[config.mk]
export PLATFORM = ihp-sg13g2
export DESIGN_NAME = mem_stage_lsu
export DESIGN_NICKNAME = d
export VERILOG_FILES = /design/src/rtl/mem_stage_lsu.sv
export SDC_FILE = /design/constraint.sdc
export NUM_CORES = 1
export LEC_CHECK = 0
export BUFFER_PORTS_ARGS = -buffer_cell sg13g2_buf_2
export CORE_MARGIN = 20
export CORE_UTILIZATION = 45
export DETAILED_ROUTE_END_ITERATION = 7
export GPL_ROUTABILITY_DRIVEN = 0
export PLACE_DENSITY = 0.86
export SLEW_MARGIN = 0
export SYNTH_ARGS = -nofsm -noshare
export SYNTH_HDL_FRONTEND = slang
export SYNTH_SLANG_ARGS = --single-unit
export TNS_END_PERCENT = 100
[constraint.sdc]
create_clock -name clk -period 2.7 [get_ports clk]
set_input_delay 0.54 -clock clk [delete_from_list [all_inputs] [get_ports clk]]
set_output_delay 0.54 -clock clk [all_outputs]
set_load 0.05 [all_outputs]
[src/rtl/mem_stage_lsu.sv]
// mem_stage_lsu: memory-stage load/store unit driving a req/ready data bus and stalling the pipe.
// Optional misaligned-access trap enabled by defining LSU_MISALIGN_TRAP_EN.
module mem_stage_lsu #(
  parameter int XLEN = 32
) (
  input  logic            clk,
  input  logic            reset,
  input  logic [XLEN-1:0] ALUResultM,
  input  logic [XLEN-1:0] WriteDataM,
  input  logic            MemWriteM,
  input  logic [1:0]      ResultSrcM,
  input  logic [2:0]      Funct3M,
  output logic [XLEN-1:0] ReadDataM,
  output logic            StallM,
  output logic            MisalignM,
  output logic            mem_req,
  output logic            mem_we,
  output logic [XLEN-1:0] mem_addr,
  output logic [XLEN-1:0] mem_wdata,
  output logic [3:0]      mem_be,
  input  logic            mem_ready,
  input  logic [XLEN-1:0] mem_rdata
);
  typedef enum logic [1:0] {IDLE, BUSY, DONE} state_t;
  state_t r_state;
  logic r_byte, r_half, r_uns;
  logic [1:0] r_lane;
  logic w_access, w_byte, w_half, w_trap, w_start;
  logic [3:0] w_be;
  logic [XLEN-1:0] w_wdata, w_ext;
  logic [4:0] w_sh;
  logic [15:0] w_rsh;
  assign w_access = MemWriteM | (ResultSrcM == 2'b01);
  // Undefined funct3 codes fall back to word; 100/101 are only meaningful for loads.
  assign w_byte = (Funct3M == 3'b000) | (~MemWriteM & (Funct3M == 3'b100));
  assign w_half = (Funct3M == 3'b001) | (~MemWriteM & (Funct3M == 3'b101));
`ifdef LSU_MISALIGN_TRAP_EN
  assign w_trap = (w_half & ALUResultM[0]) | (~w_byte & ~w_half & (|ALUResultM[1:0]));
`else
  assign w_trap = 1'b0;
`endif
  assign w_start = (r_state == IDLE) & w_access;
  assign StallM = ~reset & ((w_start & ~w_trap) | (r_state == BUSY));
  assign w_be = w_byte ? 4'(4'b0001 << ALUResultM[1:0]) : w_half ? (ALUResultM[1] ? 4'b1100 : 4'b0011) : 4'b1111;
  assign w_wdata = w_byte ? {4{WriteDataM[7:0]}} : w_half ? {2{WriteDataM[15:0]}} : WriteDataM;
  assign w_sh = r_byte ? {r_lane, 3'b000} : r_half ? {r_lane[1], 4'b0000} : 5'd0;
  assign w_rsh = 16'(mem_rdata >> w_sh);
  assign w_ext = r_byte ? {{24{~r_uns & w_rsh[7]}}, w_rsh[7:0]} :
                 r_half ? {{16{~r_uns & w_rsh[15]}}, w_rsh} : mem_rdata;
  always_ff @(posedge clk or posedge reset) begin
    if (reset) begin
      r_state   <= IDLE;
      r_byte    <= 1'b0;
      r_half    <= 1'b0;
      r_uns     <= 1'b0;
      r_lane    <= 2'b00;
      mem_req   <= 1'b0;
      mem_we    <= 1'b0;
      mem_addr  <= '0;
      mem_wdata <= '0;
      mem_be    <= 4'b0000;
      ReadDataM <= '0;
      MisalignM <= 1'b0;
    end else begin
      MisalignM <= w_start & w_trap;
      if (w_start && w_trap) begin
        r_state <= DONE;
      end else if (w_start) begin
        r_state   <= BUSY;
        mem_req   <= 1'b1;
        mem_we    <= MemWriteM;
        mem_addr  <= {ALUResultM[XLEN-1:2], 2'b00};
        mem_wdata <= w_wdata;
        mem_be    <= w_be;
        r_byte    <= w_byte;
        r_half    <= w_half;
        r_uns     <= Funct3M[2];
        r_lane    <= ALUResultM[1:0];
      end else if (r_state == BUSY && mem_ready) begin
        r_state <= DONE;
        mem_req <= 1'b0;
        if (!mem_we) ReadDataM <= w_ext;
      end else if (r_state == DONE) begin
        r_state <= IDLE;
      end
    end
  end
endmodule

Word level (Yosys, flattened, before mapping)
Cells that the tools add are included.

operators by class
  reduce and logical (&&, ||, !) cells = 6
  bitwise logic cells = 15
  equal/unequal tests = 6
  mux-type cells = 14
  $lt $le $gt $ge = 0
  shift operators = 2
  multipliers = 0
  divide/modulo/power cells = 0
  add/sub/neg operators = 0

operator list
  kind                   number
  $mux W32               4
  $shr A32 B5 Y16        1
  $mux W4                3
  $mux W5                2
  $and A1 B1 Y1          6
  $eq A3 B3 Y1 const B   2
  $mux W2                3
  $not A1 Y1             5
  $eq A2 B1 Y1 const B   2
  $or A1 B1 Y1           4
  $shl A1 B2 Y4 const A  1
  $eq A3 B1 Y1 const B   1
  $logic_not A3 Y1       1
  $reduce_and A3 Y1      1
  $reduce_bool A3 Y1     1
  $eq A2 B2 Y1 const B   1
  $logic_not A2 Y1       1
  $mux W1                2
  $reduce_bool A2 Y1     1
  $logic_and A1 B1 Y1    1

storage, ports and cells
  bits in latches = 0
  flip-flop bits (word level) = 107
  memories kept = 0
  memory bits (writable) = 0
  memory bits (read-only) = 0
  word-level logic and storage cells = 54
  input port bits = 105

Depth between registers and ports, before layout
Gate-level depths: netlist (run 1).

  depth after elaboration = 6
  mapped depth = 7
  depth with buffers taken out = 4

Worst setup path after synthesis (run 1)
Ideal clock, no wire load.

  path type = input to output
  from = input port ResultSrcM[0]
  to = output port StallM
  path buffers = 3
  stages = 6
  data required time = 2.160 ns
  arrival time = 1.313 ns
  setup slack = 0.847 ns
  cell sequence = nor2b_1 -> o21ai_1 -> buf_2 -> buf_8 -> buf_2 -> a21oi_1

between the ends
  cells in the longest elaborated chain, start to end = 5

ends and longest elaborated chain
  element          line  source
  start, declared  11    input logic [1:0] ResultSrcM,
  $eq A2 B1 Y1     33    assign w_access = MemWriteM | (ResultSrcM == 2'b01);
  $or A1 B1 Y1     33
  $and A1 B1 Y1    42    assign w_start = (r_state == IDLE) & w_access;
  $or A1 B1 Y1     43    assign StallM = ~reset & ((w_start & ~w_trap) | (r_state == BUSY));
  $and A1 B1 Y1    43
  end, declared    14    output logic StallM,

No other way between the ends.

Worst setup path after layout (run 1)
Ends and elaborated chain as after synthesis.

==> flow_metrics.py, run 1 <==
metrics = {
    "floorplan": {
        "start_util_pct": 46.0,
        "io_pins": 209,
        "core_area_um2": 19900,
        "die_x_um": 183,
        "rows": 37,
        "tap_cells": 0,
        "die_y_um": 183,
        "die-area_um2": 33300,
    },
    "global_routing": {
        "grt_pass1_wl_um": 31700,
        "antenna_found_initial": 0,
        "track_usage_pct": 8.52,
        "grt_pass1_vias": 4343,
        "use_metal2_pct": 19.5,
        "use_metal3_pct": 15.1,
        "grt.overflow.total": 0,
        "grt_max_degree": 17,
        "busiest_layer": "Metal2",
        "metal4_usage_pct": 0,
    },
    "timing": {
        "max_slew.worst_pin.slew_ns": 0.753,
        "fin_crit_sh_pct": 67.6,
        "max_slew_margin_pct": 70.0,
        "max_freq_ghz": 0.548,
        "setup_viol": 0,
        "rsz0062_at_grt": "no",
        "clock_skew_ns": 0.00539,
        "finalHoldViolations": 0,
        "timing.setup.tns_ns": 0,
        "maxSlewViolCount": 0,
        "period_minus_slack_ns": 1.83,
        "drv_fanout": 1,
    },
    "drt": {
        "routedWlPerCell_um": 32.2,
        "drc": 0,
        "ant_nets": 0,
        "drtIter0Drc": 195,
        "drt_wl_total_um": 21300,
        "dr.pass1.iters": 4,
        "vias_per_cell": 5.98,
        "via_count": 3959,
    },
    "yosys": {
        "yosys_warnings": 1,
        "synth_area_per_cell_um2": 21.9,
        "synth_largest_area_cell": "dfrbpq_1",
        "synth_common_cells": "107 x dfrbpq_1, 88 x mux2_1, 52 x a21oi_1, 28 x inv_1, 25 x a22oi_1",
        "synth_area_leaders": "dfrbpq_1 57%, mux2_1 17%, a21oi_1 5.2%, mux4_1 3.3%, a22oi_1 3.0%",
        "synth_most_common_cell": "dfrbpq_1",
        "synth_ff_type": "dfrbpq_1",
        "ys_seq_area_share_pct": 57.3,
        "syn_area_um2": 9150,
        "yosys_register_bits": 107,
        "syn_inst": 417,
        "synth_cell_types": 26,
        "yosysTopAreaCellShare_pct": 57.3,
    },
    "cts": {
        "ctsResizeCount": 0,
        "clk_latency_ns": 0.30,
        "ctsHoldBuffers": 0,
        "ctsLongestPathBuffers": 2,
        "root_buffer": "buf_8",
        "cts_tree": "done",
        "cts.sinks": 107,
        "cts_setup_buffers": 0,
        "htreeDepth": 4,
        "clk_pin_slew_ns": 0.03,
        "numCtsBuffers": 17,
    },
    "layout": {
        "area_growth_pct": 28.1,
        "antennaDiodeCount": 0,
        "drive_gt1_share_pct": 34.4,
        "final_util_pct": 59.0,
        "fill_cells": 1002,
        "nNetsFinal": 764,
    },
    "run_status": {
        "violations": "fanout limit",
        "status": "finished with violations",
    },
    "place": {
        "port_buffers": 205,
        "dpl.hpwl_um": 17800,
    },
    "power_and_ir_drop": {
        "power.density_nw_per_um2": 674,
        "ir_drop_mv": 8.47,
        "total_power_uw": 7890,
        "leakage_uw": 0.604,
    },
    "min_path": {
        "holdCritPathClass": "reg -> reg",
    },
    "worst_setup_path": {
        "start_kind": "primary input",
        "worstSetupPathType": "in -> out",
        "cp_data_required_time_ns": 2.16,
        "cp.arrival_ns": 1.29,
        "critPathMaxFanout": 7,
        "endpoint_kind": "output port",
    },
    "run": {
        "max_cap_viol_count": 0,
    },
}
## power by group
group	switching, uW	total [uW]	internal [uW]
clock network	446	1340	892
logic	1940	3050	1110
registers	304	3500	3200
## worst max-delay path: stages
cell and delay (ns):
buf_2 0.06, nor2b_1 0.07, o21ai_1 0.31, a21oi_1 0.13
buf_2 0.17
## state kept, by name, summed over array words and instances, names as in the netlist
register and flops:
r_lane 2, r_byte 1, mem_wdata 32, mem_req 1
mem_be 4, r_state 2, r_half 1, ReadDataM 32
mem_we 1, r_uns 1, mem_addr 30
## worst paths after layout
check | startpoint | endpoint | cells after the start | slack (ns)
worst max-delay path | ResultSrcM[0] | StallM | 5 | 0.87
worst min-delay path | mem_req | mem_req | 2 | 0.29
worst max register to register | r_byte | ReadDataM[2] | 3 | 1.22
worst min register to register | mem_req | mem_req | 2 | 0.29
max in group asynchronous | reset | mem_addr[13] | 5 | 1.40
min in group asynchronous | reset | r_byte | 2 | 0.59
## through the flow
stage / setup slack (ns) / area [um^2] / hold slack (ns) / std cells
floorplan: 0.114 / 9160 / 0.286 / 419
global placement: 0.811 / 10900 / 0.276 / 640
detailed placement: 0.722 / 10900 / 0.292 / 640
CTS: 0.868 / 11700 / 0.295 / 662
global route: 0.829 / 11700 / 0.314 / 662
finish: 0.874 / 11700 / 0.291 / 662
## cell usage in the layout (no fill, tap or decap), drive strengths merged
cell and n:
tielo 3, a21o 2, nand2b 2, dfrbpq 107, nand3b 1, o21ai 16, nand2 14, and2 2
a22oi 25, buf 273, mux4 8, a221oi 1, mux2 88, or2 1, nor2b 21, and3 1
nor2 12, a21oi 52, inv 33
## routing by layer
layer   wire (um)  share of wire [%]
Metal2      10300                 48
Metal3      10700                 50
Metal4        384                1.8
Metal5          0                  0
## area by class of cell
type | instances | area (um^2) | area share, %
sequential | 107 | 5240 | 44.7
multi-input combinational | 246 | 3290 | 28.1
timing repair buffer | 256 | 2240 | 19.1
clock buffer | 17 | 749 | 6.40
inverter | 28 | 152 | 1.30
clock inverter | 5 | 27.2 | 0.232
tie | 3 | 21.8 | 0.186
## kinds of logic after synthesis
group | Yosys count | synth area share (%)
DFF | 107 | 57.3
AOI/OAI and AO/OA | 96 | 10.1
muxes | 96 | 20.8
buffers and inverters | 63 | 6.65
and+or+nand+nor | 54 | 5.02
other | 1 | 0.0794
(Power assumes the default switching activity.)
==> run 2: changes to the inputs <==
- CORE_UTILIZATION: 45 -> 50
- PLACE_DENSITY: 0.86 -> 0.91
- clock period: 2.7 -> 1.85 ns (I/O delays scaled with it)
==> flow_metrics.py, run 2 (same netlist as run 1, synthesis figures left out) <==
metrics = {
    "timing": {
        "clock_skew_ns": 0.00485,
        "max_freq_ghz": 0.698,
        "maxSlewViolCount": 0,
        "setup_viol": 0,
        "max_slew_margin_pct": 85.0,
        "max_slew.worst_pin.slew_ns": 0.376,
        "finalHoldViolations": 0,
        "period_minus_slack_ns": 1.43,
        "drv_fanout": 1,
        "timing.setup.tns_ns": 0,
        "rsz0062_at_grt": "no",
        "fin_crit_sh_pct": 77.5,
    },
    "layout": {
        "drive_gt1_share_pct": 34.4,
        "area_growth_pct": 25.1,
        "nNetsFinal": 773,
        "multi_input_area_um2": 3290,
        "antennaDiodeCount": 0,
        "layout_common_cells": "209 x buf_2, 107 x dfrbpq_1, 88 x mux2_1",
        "fill_cells": 847,
        "register_area_um2": 5240,
        "top_regs": "ReadDataM (32), mem_wdata (32), mem_addr (30)",
        "layout_commonest_cell": "buf_2",
    },
    "floorplan": {
        "die_x_um": 175,
        "core_area_um2": 17800,
        "die-area_um2": 30700,
        "rows": 35,
        "io_pins": 209,
        "start_util_pct": 51.3,
        "tap_cells": 0,
        "die_y_um": 175,
    },
    "global_routing": {
        "grt_max_degree": 17,
        "grt_pass1_vias": 4349,
        "antenna_found_initial": 0,
        "grt_pass1_wl_um": 31900,
        "grt.overflow.total": 0,
        "track_usage_pct": 9.25,
    },
    "run": {
        "max_cap_viol_count": 0,
    },
    "worst_setup_path": {
        "endpoint_kind": "output port",
        "worstSetupPathType": "reg -> out",
        "critPathMaxFanout": 5,
        "start_kind": "flip-flop",
        "cp.arrival_ns": 1.06,
        "cp_data_required_time_ns": 1.48,
        "rr_worst_depth": 6,
    },
    "drt": {
        "vias_per_cell": 5.97,
        "drtIter0Drc": 189,
        "dr.pass1.iters": 4,
        "drc": 0,
        "routedWlPerCell_um": 32.0,
        "drt_wl_total_um": 21400,
        "via_count": 4008,
        "ant_nets": 0,
    },
    "cts": {
        "root_buffer": "buf_4",
        "ctsResizeCount": 0,
        "ctsHoldBuffers": 0,
        "clk_pin_slew_ns": 0.04,
        "htreeDepth": 4,
        "ctsLongestPathBuffers": 2,
        "cts_setup_buffers": 0,
        "numCtsBuffers": 17,
        "cts_tree": "done",
        "cts.sinks": 107,
        "clk_latency_ns": 0.34,
    },
    "power_and_ir_drop": {
        "power.density_nw_per_um2": 943,
        "ir_drop_mv": 9.37,
        "leakage_uw": 0.491,
        "total_power_uw": 10800,
    },
    "min_path": {
        "holdCritPathClass": "in -> reg",
        "whs_path_depth": 2,
    },
    "place": {
        "dpl.hpwl_um": 18100,
        "port_buffers": 205,
    },
    "run_status": {
        "violations": "fanout limit",
        "status": "finished with violations",
    },
}
[run 2: cell count changes in the layout (fill, tap and decap cells not counted)]
| cell | before | now |
|---|---|---|
| buf_1 | 48 | 55 |
| buf_16 | 16 | 0 |
| buf_2 | 208 | 209 |
| buf_4 | 0 | 1 |
| buf_8 | 1 | 17 |
| inv_1 | 33 | 32 |
| inv_2 | 0 | 1 |
[run 2: layout make-up]
type                            instances  share of cell area [%]
Clock buffer                           17                    3.42
Sequential cell                       107                    45.8
Tie cell                                3                   0.190
Clock inverter                          5                   0.238
Multi-Input combinational cell        246                    28.7
Timing Repair Buffer                  265                    20.3
Inverter                               28                    1.35
[run 2: critical path: stages, from the launching register on]
cell	delay, ns
dfrbpq_1	0.21
nor2_1	0.10
o21ai_1	0.16
a21oi_1	0.10
buf_2	0.16
[run 2: per-stage QoR]
stage / utilization [%] / cell area [um^2] / std cells / hold WS (ns) / setup slack [ns]
3_3_place_gp: 61.8 / 11000 / 649 / 0.279 / 0.373
3_5_place_dp: 61.8 / 11000 / 649 / 0.280 / 0.230
4_1_cts: 64.1 / 11400 / 671 / 0.209 / 0.403
5_1_grt: 64.1 / 11400 / 671 / 0.188 / 0.311
2_1_floorplan: - / 9160 / 419 / 0.286 / 0.335
6_report: 64.1 / 11400 / 671 / 0.226 / 0.416
[run 2: final timing paths]
check | from | endpoint | slack [ns]
max | r_state[0] | StallM | 0.42
min in group asynchronous | reset | r_state[1] | 0.30
min reg2reg | mem_wdata[16] | mem_wdata[16] | 0.29
min | ALUResultM[12] | mem_addr[12] | 0.23
max reg2reg | r_byte | ReadDataM[22] | 0.54
max in group asynchronous | reset | mem_addr[3] | 1.04
[run 2: power breakdown]
group,internal [uW],switching (uW)
Clock,661,551
Combinational,1640,2830
Sequential,4660,441
Total,6960,3830
[run 2: metal layers]
layer	vias up	track usage, %	share of wire, %	routed length, um
Metal5	-	0	0	0
Metal4	0	0.280	2.7	583
Metal3	86	15.6	48	10300
Metal2	1869	21.9	49	10600
Metal1	2053	-	-	-
==> run 3: changes to the inputs <==
- clock period: 1.85 -> 1.4 ns (I/O delays scaled with it)
==> flow_metrics.py, run 3 (same netlist as run 1, synthesis figures left out) <==
metrics = {
    "timing": {
        "max_slew_margin_pct": 85.4,
        "timing.setup.tns_ns": 0,
        "drv_fanout": 1,
        "maxSlewViolCount": 0,
        "setup_viol": 0,
        "rsz0062_at_grt": "no",
        "clock_skew_ns": 0.00873,
        "max_freq_ghz": 0.763,
        "max_slew.worst_pin.slew_ns": 0.367,
        "period_minus_slack_ns": 1.31,
        "timing.hold.ws_ns": 0.132,
        "fin_crit_sh_pct": 93.6,
        "finalHoldViolations": 0,
    },
    "cts": {
        "cts.sinks": 107,
        "htreeDepth": 4,
        "clk_latency_ns": 0.34,
        "ctsHoldBuffers": 0,
        "clk_pin_slew_ns": 0.04,
        "numCtsBuffers": 17,
        "root_buffer": "buf_4",
        "ctsLongestPathBuffers": 2,
        "cts_tree": "done",
    },
    "worst_setup_path": {
        "endpoint_kind": "output port",
        "cpPeakStageDelay_ns": 0.21,
        "cpMaxStageDelayCell": "dfrbpq_1",
        "cp.arrival_ns": 1.03,
        "cp_data_required_time_ns": 1.12,
        "critPathMaxFanout": 5,
        "start_kind": "flip-flop",
        "worstSetupPathType": "reg -> out",
        "path_cells": "nor2_1 > o21ai_1 > buf_8 > a21oi_2 > buf_8",
        "path_common_cell": "buf_8",
        "ff2ff_setup_slack_ns": 0.17,
    },
    "place": {
        "port_buffers": 205,
        "dpl.hpwl_um": 17800,
        "dp_cells": 653,
        "place_area_um2": 11100,
    },
    "drt": {
        "vias_per_cell": 5.96,
        "via_count": 4032,
        "dr.pass1.iters": 4,
        "drt_wl_total_um": 21600,
        "drc": 0,
        "routedWlPerCell_um": 31.9,
        "drtIter0Drc": 227,
        "ant_nets": 0,
    },
    "layout": {
        "nNetsFinal": 779,
        "area_growth_pct": 26.8,
        "drive_gt1_share_pct": 36.6,
        "layout_commonest_cell": "buf_2",
        "antennaDiodeCount": 0,
        "fin_cells": 677,
        "top_regs": "ReadDataM (32), mem_wdata (32), mem_addr (30)",
        "final_cell_area_um2": 11600,
        "layout_common_cells": "218 x buf_2, 106 x dfrbpq_1, 88 x mux2_1",
        "fill_cells": 815,
    },
    "floorplan": {
        "rows": 35,
        "start_util_pct": 51.3,
        "die-area_um2": 30700,
        "tap_cells": 0,
        "io_pins": 209,
        "die_x_um": 175,
        "core_area_um2": 17800,
        "die_y_um": 175,
    },
    "run_status": {
        "status": "finished with violations",
        "violations": "fanout limit",
    },
    "global_routing": {
        "grt_max_degree": 17,
        "track_usage_pct": 9.23,
        "grt.overflow.total": 0,
        "grt_pass1_wl_um": 31800,
        "grt_pass1_vias": 4295,
        "antenna_found_initial": 0,
    },
    "run": {
        "max_cap_viol_count": 0,
    },
    "min_path": {
        "holdCritPathClass": "in -> reg",
    },
    "power_and_ir_drop": {
        "ir_drop_mv": 12.0,
        "leakage_uw": 0.488,
        "total_power_uw": 14400,
        "power.density_nw_per_um2": 1240,
    },
}
## run 3: changes by cell type in the layout (fill, tap and decap cells not counted), sizes merged
cell / change
buf: +6
## run 3: stage by stage
| step | utilization [%] | worst slack [ns] |
|---|---|---|
| after floorplan | - | 0.0666 |
| after global placement | 62.4 | 0.133 |
| after detailed placement | 62.4 | 0.0698 |
| after CTS | 64.9 | 0.0259 |
| after global routing | 65.0 | 0.0327 |
| final | 65.0 | 0.0891 |
## run 3: power breakdown
| group | total (uW) | internal (uW) | switching [uW] |
|---|---|---|---|
| Combinational | 6060 | 2280 | 3780 |
| Sequential | 6770 | 6170 | 602 |
| Clock | 1590 | 873 | 719 |
| Total | 14400 | 9320 | 5100 |
## run 3: final timing paths
| kind | start | end | depth (start not counted) |
|---|---|---|---|
| worst max register to register | r_state[1] | mem_be[3] | 9 |
| min in group asynchronous | reset | mem_wdata[16] | 2 |
| worst max-delay path | r_state[1] | StallM | 5 |
| max in group asynchronous | reset | mem_addr[19] | 4 |
| worst min-delay path | ALUResultM[2] | mem_addr[2] | 2 |
| worst min register to register | mem_req | mem_req | 2 |
## run 3: cell type report
| cell class | instances | area (um^2) | area share, % |
|---|---|---|---|
| tie cells | 3 | 21.8 | 0.188 |
| clock buffers | 17 | 392 | 3.38 |
| inverters | 28 | 158 | 1.36 |
| repair buffers | 271 | 2460 | 21.2 |
| flip-flops and latches | 107 | 5240 | 45.2 |
| multi-input cells | 246 | 3290 | 28.4 |
| clock inverters | 5 | 27.2 | 0.235 |
## run 3: what timing repair did
item / in CTS / in global routing
endpoints found under the setup margin: 1 / 1
endpoints found under the hold margin: 0 / 0
setup buffers: 1 / 1
gates resized for setup: 1 / 3
cloned: 0 / 0
## run 3: critical path: cells and delay by family (launching register included)
| family | cells | cell delay, ns |
|---|---|---|
| AOI/OAI and AO/OA | 2 | 0.19 |
| buffers and inverters | 2 | 0.22 |
| and+or+nand+nor | 1 | 0.08 |
| DFF | 1 | 0.21 |
## run 3: layer usage
layer	routed length (um)	vias to the layer above	global-route usage, %
Metal1	-	2064	-
Metal4	334	2	0
Metal2	10800	1886	21.7
Metal3	10500	80	15.9
Metal5	22	-	0
